### config.mk
export PLATFORM = ihp-sg13g2
export DESIGN_NAME = demux4_tdm_rx
export DESIGN_NICKNAME = d
export VERILOG_FILES = /design/src/rtl/demux4_pkg.sv /design/src/rtl/demux4_slot_ctr.sv /design/src/rtl/demux4_tdm_rx.sv
export SDC_FILE = /design/constraint.sdc
export NUM_CORES = 1
export LEC_CHECK = 0
export ABC_AREA = 1
export BUFFER_PORTS_ARGS = -buffer_cell sg13g2_buf_2
export CORE_AREA = 20 20 83 86
export DETAILED_ROUTE_END_ITERATION = 8
export DIE_AREA = 0 0 103 106
export PLACE_DENSITY = 0.71
export SYNTH_ARGS = -nofsm -noshare
export SYNTH_HDL_FRONTEND = slang
export SYNTH_HIERARCHICAL = 1
export SYNTH_SLANG_ARGS = --single-unit
### constraint.sdc
create_clock -name clk -period 0.95 [get_ports clk]
set_input_delay 0.19 -clock clk [delete_from_list [all_inputs] [get_ports clk]]
set_output_delay 0.19 -clock clk [all_outputs]
set_load 0.01 [all_outputs]
### src/rtl/demux4_pkg.sv
// Shared types and frame geometry for the 4-channel TDM receiver.
// DEMUX4_PARITY_EN adds a fifth (even parity) slot to each frame.
package demux4_pkg;

   typedef enum logic {
      HUNT,
      LOCKED
   } rx_state_t;

   localparam int SLOT_W = 3;
   localparam int MISS_W = 4;

`ifdef DEMUX4_PARITY_EN
   localparam int FRAME_LEN = 5;
`else
   localparam int FRAME_LEN = 4;
`endif

   localparam logic [SLOT_W-1:0] LAST_SLOT = SLOT_W'(FRAME_LEN - 1);

endpackage

### src/rtl/demux4_slot_ctr.sv
// Modulo-FRAME_LEN slot counter with advance, load-to-1 and clear.
// Priority: clear, then load-to-1, then advance.
module demux4_slot_ctr
   import demux4_pkg::*;
(
   input  logic              clk,
   input  logic              rst,
   input  logic              en,
   input  logic              load1,
   input  logic              clr,
   output logic [SLOT_W-1:0] slot
);

   always_ff @(posedge clk or posedge rst) begin
      if (rst) begin
         slot <= '0;
      end else if (clr) begin
         slot <= '0;
      end else if (load1) begin
         slot <= SLOT_W'(1);
      end else if (en) begin
         slot <= (slot == LAST_SLOT) ? '0 : slot + SLOT_W'(1);
      end
   end

endmodule

### src/rtl/demux4_tdm_rx.sv
// Serial TDM receiver: frames on sync and demultiplexes slots onto a..d.
// Define DEMUX4_PARITY_EN for a trailing even-parity slot and par_err.
module demux4_tdm_rx
   import demux4_pkg::*;
#(
   parameter int MISS_MAX = 3
) (
   input  logic              clk,
   input  logic              rst,
   input  logic              en,
   input  logic              din,
   input  logic              sync,
   output logic              a,
   output logic              b,
   output logic              c,
   output logic              d,
   output logic              valid,
   output logic              locked,
   output logic [SLOT_W-1:0] slot,
   output logic              err,
   output logic              par_err
);

   rx_state_t          state_q, state_d;
   logic [MISS_W-1:0]  miss_q, miss_d;
   logic [FRAME_LEN-1:0] shadow;
   logic               ctr_adv, ctr_load1, ctr_clr;
   logic               wr;
   logic [SLOT_W-1:0]  wr_idx;
   logic               done;
   logic               err_d;

   demux4_slot_ctr u_slot_ctr (
      .clk   (clk),
      .rst   (rst),
      .en    (ctr_adv),
      .load1 (ctr_load1),
      .clr   (ctr_clr),
      .slot  (slot)
   );

   always_ff @(posedge clk or posedge rst) begin
      if (rst) begin
         state_q <= HUNT;
         miss_q  <= '0;
      end else begin
         state_q <= state_d;
         miss_q  <= miss_d;
      end
   end

   always_comb begin
      state_d   = state_q;
      miss_d    = miss_q;
      ctr_adv   = 1'b0;
      ctr_load1 = 1'b0;
      ctr_clr   = 1'b0;
      wr        = 1'b0;
      wr_idx    = slot;
      done      = 1'b0;
      err_d     = 1'b0;
      if (en) begin
         unique case (state_q)
            HUNT: begin
               if (sync) begin
                  state_d   = LOCKED;
                  wr        = 1'b1;
                  wr_idx    = '0;
                  ctr_load1 = 1'b1;
                  miss_d    = '0;
               end
            end
            LOCKED: begin
               if (sync) begin
                  // Early sync restarts the frame at slot 0
                  err_d     = (slot != '0);
                  wr        = 1'b1;
                  wr_idx    = '0;
                  ctr_load1 = 1'b1;
                  miss_d    = '0;
               end else if (slot == '0 &&
                            miss_q == MISS_W'(MISS_MAX - 1)) begin
                  state_d = HUNT;
                  ctr_clr = 1'b1;
                  miss_d  = '0;
               end else begin
                  wr      = 1'b1;
                  ctr_adv = 1'b1;
                  done    = (slot == LAST_SLOT);
                  if (slot == '0) begin
                     miss_d = miss_q + MISS_W'(1);
                  end
               end
            end
            default: state_d = HUNT;
         endcase
      end
   end

   always_ff @(posedge clk or posedge rst) begin
      if (rst) begin
         shadow <= '0;
      end else begin
         for (int i = 0; i < FRAME_LEN; i++) begin
            if (wr && wr_idx == SLOT_W'(i)) begin
               shadow[i] <= din;
            end
         end
      end
   end

   always_ff @(posedge clk or posedge rst) begin
      if (rst) begin
         a       <= 1'b0;
         b       <= 1'b0;
         c       <= 1'b0;
         d       <= 1'b0;
         valid   <= 1'b0;
         err     <= 1'b0;
         par_err <= 1'b0;
      end else begin
         valid <= done;
         err   <= err_d;
`ifdef DEMUX4_PARITY_EN
         par_err <= done & (^{shadow[3:0], din});
`else
         par_err <= 1'b0;
`endif
         if (done) begin
            a <= shadow[0];
            b <= shadow[1];
            c <= shadow[2];
`ifdef DEMUX4_PARITY_EN
            d <= shadow[3];
`else
            d <= din;
`endif
         end
      end
   end

   assign locked = (state_q == LOCKED);

endmodule

==> impl_metrics.yaml, run 1 <==
sta:
  timing.fmax_mhz: 1096
  skew_ns: 0.008329
  finalHoldViolCount: 0
  relSlewSlack: 0.9221
  holdWs_ns: 0.1526
  worst_slack_ns: 0.03794
  finalMaxSlewViolations: 0
  worst_pin_slew_ns: 0.1953
  setup_violations: 0
  period_minus_slack_ns: 0.9121
  finalSetupTns_ns: 0
  fin_crit_sh: 0.9601
  drv_fanout: 0
route:
  wl_mm: 2.622
  first_iter_violations: 70
  post-route-drc-count: 0
  detail_route.wl_per_cell_um: 18.46
  vias: 738
  viasPerCell: 5.197
  final_antenna_net_count: 0
  drtPass1Iterations: 5
  metal4WireLength_um: 63
  wl_metal3_mm: 1.066
  metal2_length_mm: 1.491
min_path:
  hold_depth: 2
  hp-class: "input port to flop"
grt:
  antenna_found_initial: 0
  overflow: 0
  grt_pass1_wl_mm: 4.255
  grt_pass1_vias: 725
  grt_max_degree: 9
  track_usage: 0.03651
clock_tree:
  cts.sinks: 17
  clk_latency_ns: 0.19
  cts_buffers: 5
  h-tree-depth: 2
  cts_tree: "built"
  clk_path_buf_depth: 2
  root_buffer: "buf_2"
  path_clk_slew_ns: 0.06
worst_setup_path:
  worstRegToRegCells: 6
  crit_path_end_kind: "flop"
  crit_required_ns: 1.02
  critPathArrivalTime_ns: 0.98
  criticalPathCategory: "flop to flop"
  critPathMaxFanout: 5
  critPathLaunchType: "flop"
logic_synthesis:
  syn_area_per_cell_um2: 14.46
  synthCells: 107
  synth_most_common_cell: "nand2_1"
  synth.top_cell.area_share: 0.5381
  synth_seq_cells: 17
  synth-main-ff-cell: "dfrbpq_1"
  synth_top_cells_by_area: "dfrbpq_1, nand2_1, inv_1"
  seq_area_frac_synth: 0.5381
  synthTopCellsByCount: "nand2_1, inv_1, dfrbpq_1"
  synth_nets: 112
  syn_area_um2: 1548
  synth_area_leader_cell: "dfrbpq_1"
  synth-warning-count: 4
  synthDistinctLibCells: 20
placed_design:
  placed_cells: 128
  hpwl_mm: 1.980
  place.gp.congestion: 0.5118
  port_buffers: 14
  post-place-ws_ns: 0.02790
floorplan:
  io_pins: 16
  fp.dieArea_um2: 10920
  num_tap_cells: 0
  core_area_um2: 3774
  die_y_um: 106
  rows: 16
  start_util: 0.4101
  die_w_um: 103
cells_and_area:
  synthToLayoutAreaGrowth_pct: 21.45
  finalNonFillerCells: 142
  nNetsFinal: 146
  antenna-diode-count: 0
  drive_above_1_share: 0.2676
pwr:
  ir_worst_vdd_uv: 4521
  p_leak_nw: 124.4
  cellPowerDensity_nw_per_um2: 1033
job:
  maxCapViolations: 0
outcome:
  status: "finished, final reports clean"
-- what timing repair did --
| action | 4_1_cts | 5_1_grt |
|---|---|---|
| resized for setup | 0 | 10 |
| setup buffers | 0 | 6 |
| hold buffers | 0 | 0 |
| setup endpoints to repair | 0 | 13 |
-- registers in the layout (all words and copies together) (netlist names) --
register         cells
miss_q               4
shadow               3
u_slot_ctr/slot      3
a                    1
b                    1
c                    1
d                    1
err                  1
locked               1
valid                1
-- path summary, 6_finish.rpt --
| kind | from | endpoint | slack (ns) |
|---|---|---|---|
| hold reg to reg | b | b | 0.29 |
| min in group asynchronous | rst | u_slot_ctr/slot[0] | 0.25 |
| setup reg to reg | u_slot_ctr/slot[0] | miss_q[3] | 0.04 |
| setup / recovery | u_slot_ctr/slot[0] | miss_q[3] | 0.04 |
| hold / removal | en | locked | 0.15 |
| max in group asynchronous | rst | miss_q[2] | 0.46 |
-- logic make-up after synthesis --
family                 after synthesis  synth area share
AND/OR/NAND/NOR                     54            0.2931
AO/OA/AOI/OAI                       12           0.07386
XOR/XNOR                             1          0.009379
other                                1          0.004689
buffers and inverters               22           0.08089
flip-flops                          17            0.5381
-- placed cells by master, fill, tap and decap left out --
cell type	count
nor2b_2	1
nor3_2	2
xor2_1	1
nor3_1	2
dfrbpq_1	15
nand2b_2	1
buf_8	1
a21oi_1	4
buf_1	13
nor2_1	3
nand2b_1	1
dfrbpq_2	2
nand2_1	26
a21oi_2	1
buf_2	20
nand4_1	2
nand3_1	5
o21ai_1	7
tielo	1
inv_1	23
nor2_2	4
nor2b_1	1
nand2_2	6
-- area by class of cell --
cell class / instances / area [um^2]
multi-input combinational: 67 / 611.5
inverter: 20 / 108.9
sequential: 17 / 836.4
timing repair buffer: 29 / 254.0
clock buffer: 5 / 45.36
clock inverter: 3 / 16.33
tie: 1 / 7.258
fill: 237 / 1894
-- routing by layer --
layer   track usage  up-vias  share of wire
Metal4            0        0          0.024
Metal3      0.05365       18           0.41
Metal1            -      410              -
Metal5            0        -              0
Metal2      0.09931      310           0.57
-- power by group --
group / switching (W) / internal, W / total (W)
registers: 0.0000597 / 0.00121 / 0.00127
logic: 0.000224 / 0.000177 / 0.000401
clock network: 0.000162 / 0.000114 / 0.000276
-- critical path: stages, from the launching register on --
cell and delay, ns:
dfrbpq_2 0.21, nor3_2 0.17, buf_1 0.13, a21oi_2 0.09, inv_1 0.07, nand2b_2 0.05
a21oi_1 0.07
-- metrics by stage --
stage	util	power [W]	instance area, um^2
global route	0.4981	0.002049	1880
global placement	0.4611	0.001632	1740
floorplan	-	0.001483	1548
CTS	0.4774	0.001915	1802
detailed placement	0.4611	0.001645	1740
finish	0.4981	0.001942	1880
Power figures use the tool's default switching activity.
==> run 2: changes to the inputs <==
--- a/config.mk
+++ b/config.mk
@@ -10,8 +10,7 @@
 export CORE_AREA = 20 20 83 86
 export DETAILED_ROUTE_END_ITERATION = 8
 export DIE_AREA = 0 0 103 106
-export PLACE_DENSITY = 0.71
+export PLACE_DENSITY = 0.69
 export SYNTH_ARGS = -nofsm -noshare
 export SYNTH_HDL_FRONTEND = slang
-export SYNTH_HIERARCHICAL = 1
 export SYNTH_SLANG_ARGS = --single-unit
==> run 2 against run 1 <==
  * Sequential share of layout area is 3.5 points higher
  * Via count is 10% lower
  * Worst setup slack better by 0.051 ns
  * Core utilization is 3.5 points lower
  * Clock skew is 0.0041 ns lower
==> impl_metrics.yaml, run 2 <==
route:
  final_antenna_net_count: 0
  detail_route.wl_per_cell_um: 18.14
  drtPass1Iterations: 4
  wl_mm: 2.358
  first_iter_violations: 34
  vias: 661
  post-route-drc-count: 0
  viasPerCell: 5.085
logic_synthesis:
  synth_area_leader_cell: "dfrbpq_1"
  synthTopCellsByCount: "inv_1, dfrbpq_1, nand2_1"
  synth_top_cells_by_area: "dfrbpq_1, nand2_1, inv_1"
  synth-main-ff-cell: "dfrbpq_1"
  syn_area_um2: 1477
  syn_area_per_cell_um2: 15.23
  synth_nets: 102
  seq_area_frac_synth: 0.5639
  synth.top_cell.area_share: 0.5639
  synth-warning-count: 1
  synthCells: 97
  synthDistinctLibCells: 15
  synth_most_common_cell: "inv_1"
  synth_seq_cells: 17
floorplan:
  start_util: 0.3913
  rows: 16
  die_w_um: 103
  core_area_um2: 3774
  fp.dieArea_um2: 10920
  num_tap_cells: 0
  io_pins: 16
  die_y_um: 106
grt:
  antenna_found_initial: 0
  overflow: 0
  grt_pass1_vias: 722
  track_usage: 0.03343
  grt_max_degree: 9
  grt_pass1_wl_mm: 3.916
cells_and_area:
  nFillCells: 233
  top_register: "miss_q"
  postLayoutCellArea_um2: 1747
  finalNonFillerCells: 130
  regArea_um2: 838.3
  synthToLayoutAreaGrowth_pct: 18.30
  antenna-diode-count: 0
  drive_above_1_share: 0.2231
  largest_reg_flops: 4
  multi_input_area_um2: 506.2
  layout_common_cells: "inv_1, buf_2, nand2_1"
  reg_top3: "miss_q (4), shadow (3), u_slot_ctr.slot (3)"
  nNetsFinal: 134
  layout_commonest_cell: "inv_1"
worst_setup_path:
  rr_startpoint: "u_slot_ctr.slot[2]"
  crit_path_end_kind: "flop"
  crit_end: "miss_q[3]"
  critPathArrivalTime_ns: 0.91
  criticalPathCategory: "flop to flop"
  worstRegToRegCells: 5
  critPathLaunchType: "flop"
  crit_start: "u_slot_ctr.slot[2]"
  crit_required_ns: 1.00
  critPathMaxFanout: 7
  r2r-end: "miss_q[3]"
  ff2ff_setup_slack_ns: 0.09
sta:
  period_minus_slack_ns: 0.8613
  finalHoldViolCount: 0
  finalMaxSlewViolations: 0
  timing.fmax_mhz: 1161
  worst_pin_slew_ns: 0.2266
  setup_violations: 0
  relSlewSlack: 0.9096
  drv_fanout: 0
  holdWs_ns: 0.1657
  rsz0062_at_grt: "true"
  fin_crit_sh: 0.9066
  skew_ns: 0.004189
clock_tree:
  postCtsHoldBufs: 0
  cts_buffers: 5
  clk_latency_ns: 0.18
  clk_path_buf_depth: 2
  h-tree-depth: 2
  cts.sinks: 17
  path_clk_slew_ns: 0.06
  root_buffer: "buf_2"
  cts_tree: "built"
placed_design:
  port_buffers: 14
  place.gp.congestion: 0.5194
  hpwl_mm: 1.740
  placed_cell_area_um2: 1622
  placed_cells: 114
min_path:
  hp-class: "input port to flop"
  min_from: "en"
job:
  maxCapViolations: 0
pwr:
  cellPowerDensity_nw_per_um2: 1156
  ir_worst_vdd_uv: 8780
  p_leak_nw: 132.0
outcome:
  status: "finished, final reports clean"
run 2: cell families (layout without fill, tap and decap cells):
kind of cell | Yosys count | in the layout | share of synthesized area
xor gates and xnor gates | 1 | 1 | 0.009828
DFF | 17 | 17 | 0.5639
buffers and inverters | 22 | 55 | 0.08845
other | 1 | 1 | 0.004914
AOI/OAI and AO/OA | 17 | 17 | 0.1044
and+or+nand+nor | 39 | 39 | 0.2285
run 2: layout make-up:
class,count,share of cell area
clock inverters,3,0.009346
inverters,20,0.06231
repair buffers,27,0.1288
tie cells,1,0.004154
flip-flops and latches,17,0.4798
multi-input cells,57,0.2897
clock buffers,5,0.02596
run 2: what timing repair did:
| item | 4_1_cts | 5_1_grt |
|---|---|---|
| resized for setup | 0 | 3 |
| setup endpoints to repair | 0 | 10 |
| setup buffers | 0 | 8 |
run 2: where the power goes:
group	internal (W)	switching, W
Sequential	0.00125	0.0000813
Clock	0.000114	0.000161
Combinational	0.000184	0.000231
Total	0.00155	0.000474
run 2: worst min-delay path by stage:
stage                     depth (start not counted)  slack, ns         to
after floorplan                                   1       0.26     locked
after global placement                            2       0.28          c
after detailed placement                          2       0.28  shadow[1]
after CTS                                         2       0.16     locked
after global routing                              2       0.15     locked
final                                             2       0.17     locked
run 2: critical path: stages (launching register included):
cell and delay [ns]:
dfrbpq_1 0.23, nor3_2 0.14, nand2_1 0.11, nand2_2 0.09, nand3_1 0.11, o21ai_1 0.06
run 2: layer usage:
metal   track usage  routed length [um]  share of wire
Metal3      0.06386                1236           0.52
Metal5            0                   0              0
Metal2      0.07034                1105           0.47
Metal4            0                  16         0.0068
run 2: metrics by stage:
stage / total power [W] / setup TNS, ns / utilization / setup WS, ns
3_3_place_gp: 0.001710 / 0 / 0.4298 / 0.08627
2_1_floorplan: 0.001564 / 0 / - / 0.1513
6_report: 0.002020 / 0 / 0.4630 / 0.08875
3_5_place_dp: 0.001723 / 0 / 0.4298 / 0.05495
4_1_cts: 0.001998 / 0 / 0.4462 / 0.03409
5_1_grt: 0.002146 / -0.01900 / 0.4630 / -0.01670
==> run 3: changes to the inputs <==
--- a/config.mk
+++ b/config.mk
@@ -10,7 +10,7 @@
 export CORE_AREA = 20 20 83 86
 export DETAILED_ROUTE_END_ITERATION = 8
 export DIE_AREA = 0 0 103 106
-export PLACE_DENSITY = 0.69
+export PLACE_DENSITY = 0.58
 export SYNTH_ARGS = -nofsm -noshare
 export SYNTH_HDL_FRONTEND = slang
 export SYNTH_SLANG_ARGS = --single-unit
==> run 3 against run 2 <==
  * First-iteration DRC count fell by 15%
  * Sequential share of layout area rose by 0.91 points
  * Critical path depth did not move
  * Largest cell class unchanged
  * Fmax fell by 3.5%
  * Flip-flop and latch count did not move
  * Clock-buffer cell count did not move
  * Combinational power fell by 6.3%
  * Clock skew barely moved
  * Wire length rose by 5.9%
  * Critical endpoint is now a
  * Via count rose by 3.3%
==> impl_metrics.yaml, run 3 (synthesis results as in run 2) <==
grt:
  antenna_found_initial: 0
  track_usage: 0.03603
  grt_pass1_vias: 730
  grt_max_degree: 9
  overflow: 0
  grt_pass1_wl_mm: 4.111
route:
  wl_metal3_mm: 1.300
  wl_mm: 2.496
  final_antenna_net_count: 0
  drtPass1Iterations: 4
  first_iter_violations: 29
  vias: 683
  detail_route.wl_per_cell_um: 19.97
  metal2_length_mm: 1.188
  metal4WireLength_um: 8
  viasPerCell: 5.464
  post-route-drc-count: 0
floorplan:
  rows: 16
  core_area_um2: 3774
  start_util: 0.3913
  io_pins: 16
  die_y_um: 106
  num_tap_cells: 0
  die_w_um: 103
  fp.dieArea_um2: 10920
cells_and_area:
  reg_top3: "miss_q (4), shadow (3), u_slot_ctr.slot (3)"
  antenna-diode-count: 0
  layout_commonest_cell: "inv_1"
  nFillCells: 256
  drive_above_1_share: 0.2320
  nNetsFinal: 129
  finalNonFillerCells: 125
  synthToLayoutAreaGrowth_pct: 15.85
  layout_common_cells: "inv_1, buf_2, nand2_1"
  top_register: "miss_q"
  largest_reg_flops: 4
sta:
  relSlewSlack: 0.9376
  finalMaxSlewViolations: 0
  timing.fmax_mhz: 1121
  finalHoldViolCount: 0
  skew_ns: 0.004562
  rsz0062_at_grt: "true"
  fin_crit_sh: 0.9393
  worst_pin_slew_ns: 0.1565
  period_minus_slack_ns: 0.8923
  setup_violations: 0
  drv_fanout: 0
clock_tree:
  h-tree-depth: 2
  cts_tree: "built"
  postCtsHoldBufs: 0
  clk_path_buf_depth: 2
  cts.sinks: 17
  root_buffer: "buf_2"
  cts_buffers: 5
  clk_latency_ns: 0.19
  path_clk_slew_ns: 0.06
worst_setup_path:
  critPathMaxFanout: 8
  crit_chain: "inv_1 -> nor3_2 -> nand3_1 -> buf_2 -> o21ai_1"
  critPathSlowestCell: "dfrbpq_2"
  critPathLaunchType: "flop"
  critPathArrivalTime_ns: 0.95
  crit_required_ns: 1.01
  crit_path_end_kind: "flop"
  critPathBufInv: 2
  criticalPathCategory: "flop to flop"
  path_depth: 5
  worstRegToRegCells: 5
  max_stage_delay_ns: 0.23
  crit_family: "simple AND/OR/NAND/NOR gates"
pwr:
  ir_worst_vdd_uv: 13220
  cellPowerDensity_nw_per_um2: 1168
  total_power_w: 0.001998
  p_leak_nw: 130.4
job:
  maxCapViolations: 0
placed_design:
  placed_cells: 115
  place.gp.congestion: 0.5084
  port_buffers: 14
  hpwl_mm: 1.979
outcome:
  status: "finished, final reports clean"
min_path:
  hp-class: "input port to flop"
  hold_depth: 2
==> run 3: layout make-up <==
cell class | instances | area (um^2) | share of cell area
inverter | 20 | 108.9 | 0.06363
clock inverter | 3 | 16.33 | 0.009544
tie | 1 | 7.258 | 0.004242
multi-input combinational | 57 | 506.2 | 0.2959
timing repair buffer | 22 | 190.5 | 0.1113
clock buffer | 5 | 45.36 | 0.02651
sequential | 17 | 836.4 | 0.4889
==> run 3: repair_timing <==
item	in CTS	in global routing
setup endpoints to repair	1	10
gates resized for setup	1	1
pin swaps	0	1
setup buffers	0	2
==> run 3: stage by stage <==
step	hold WS [ns]	TNS (ns)	setup WS [ns]	utilization	instance area [um^2]
floorplan	0.2638	0	0.1513	-	1477
global placement	0.2770	0	0.04851	0.4322	1631
detailed placement	0.2802	0	0.01406	0.4322	1631
CTS	0.1447	0	0.02837	0.4490	1695
global route	0.1290	-0.03315	-0.01977	0.4534	1711
finish	0.1504	0	0.05765	0.4534	1711
==> run 3: per-layer routing <==
metal   part of all wire  track usage
Metal5                 0            0
Metal4            0.0032            0
Metal3              0.52      0.06550
Metal2              0.48      0.08046
==> run 3: worst reg2reg max path, stage by stage (launching register included) <==
cell	delay, ns
dfrbpq_2	0.23
inv_1	0.06
nor3_2	0.12
nand3_1	0.12
buf_2	0.14
o21ai_1	0.09
==> run 3: final timing paths <==
kind / start / to / slack, ns
max in group asynchronous: rst / a / 0.47
setup reg to reg: u_slot_ctr.slot[0] / a / 0.06
hold reg to reg: shadow[0] / shadow[0] / 0.29
min in group asynchronous: rst / c / 0.28
setup / recovery: u_slot_ctr.slot[0] / a / 0.06
hold / removal: en / locked / 0.15
==> run 3: power by group <==
group | internal, W | total, W | switching [W]
clock network | 0.000114 | 0.000281 | 0.000167
logic | 0.000166 | 0.000389 | 0.000223
registers | 0.00125 | 0.00133 | 0.0000817
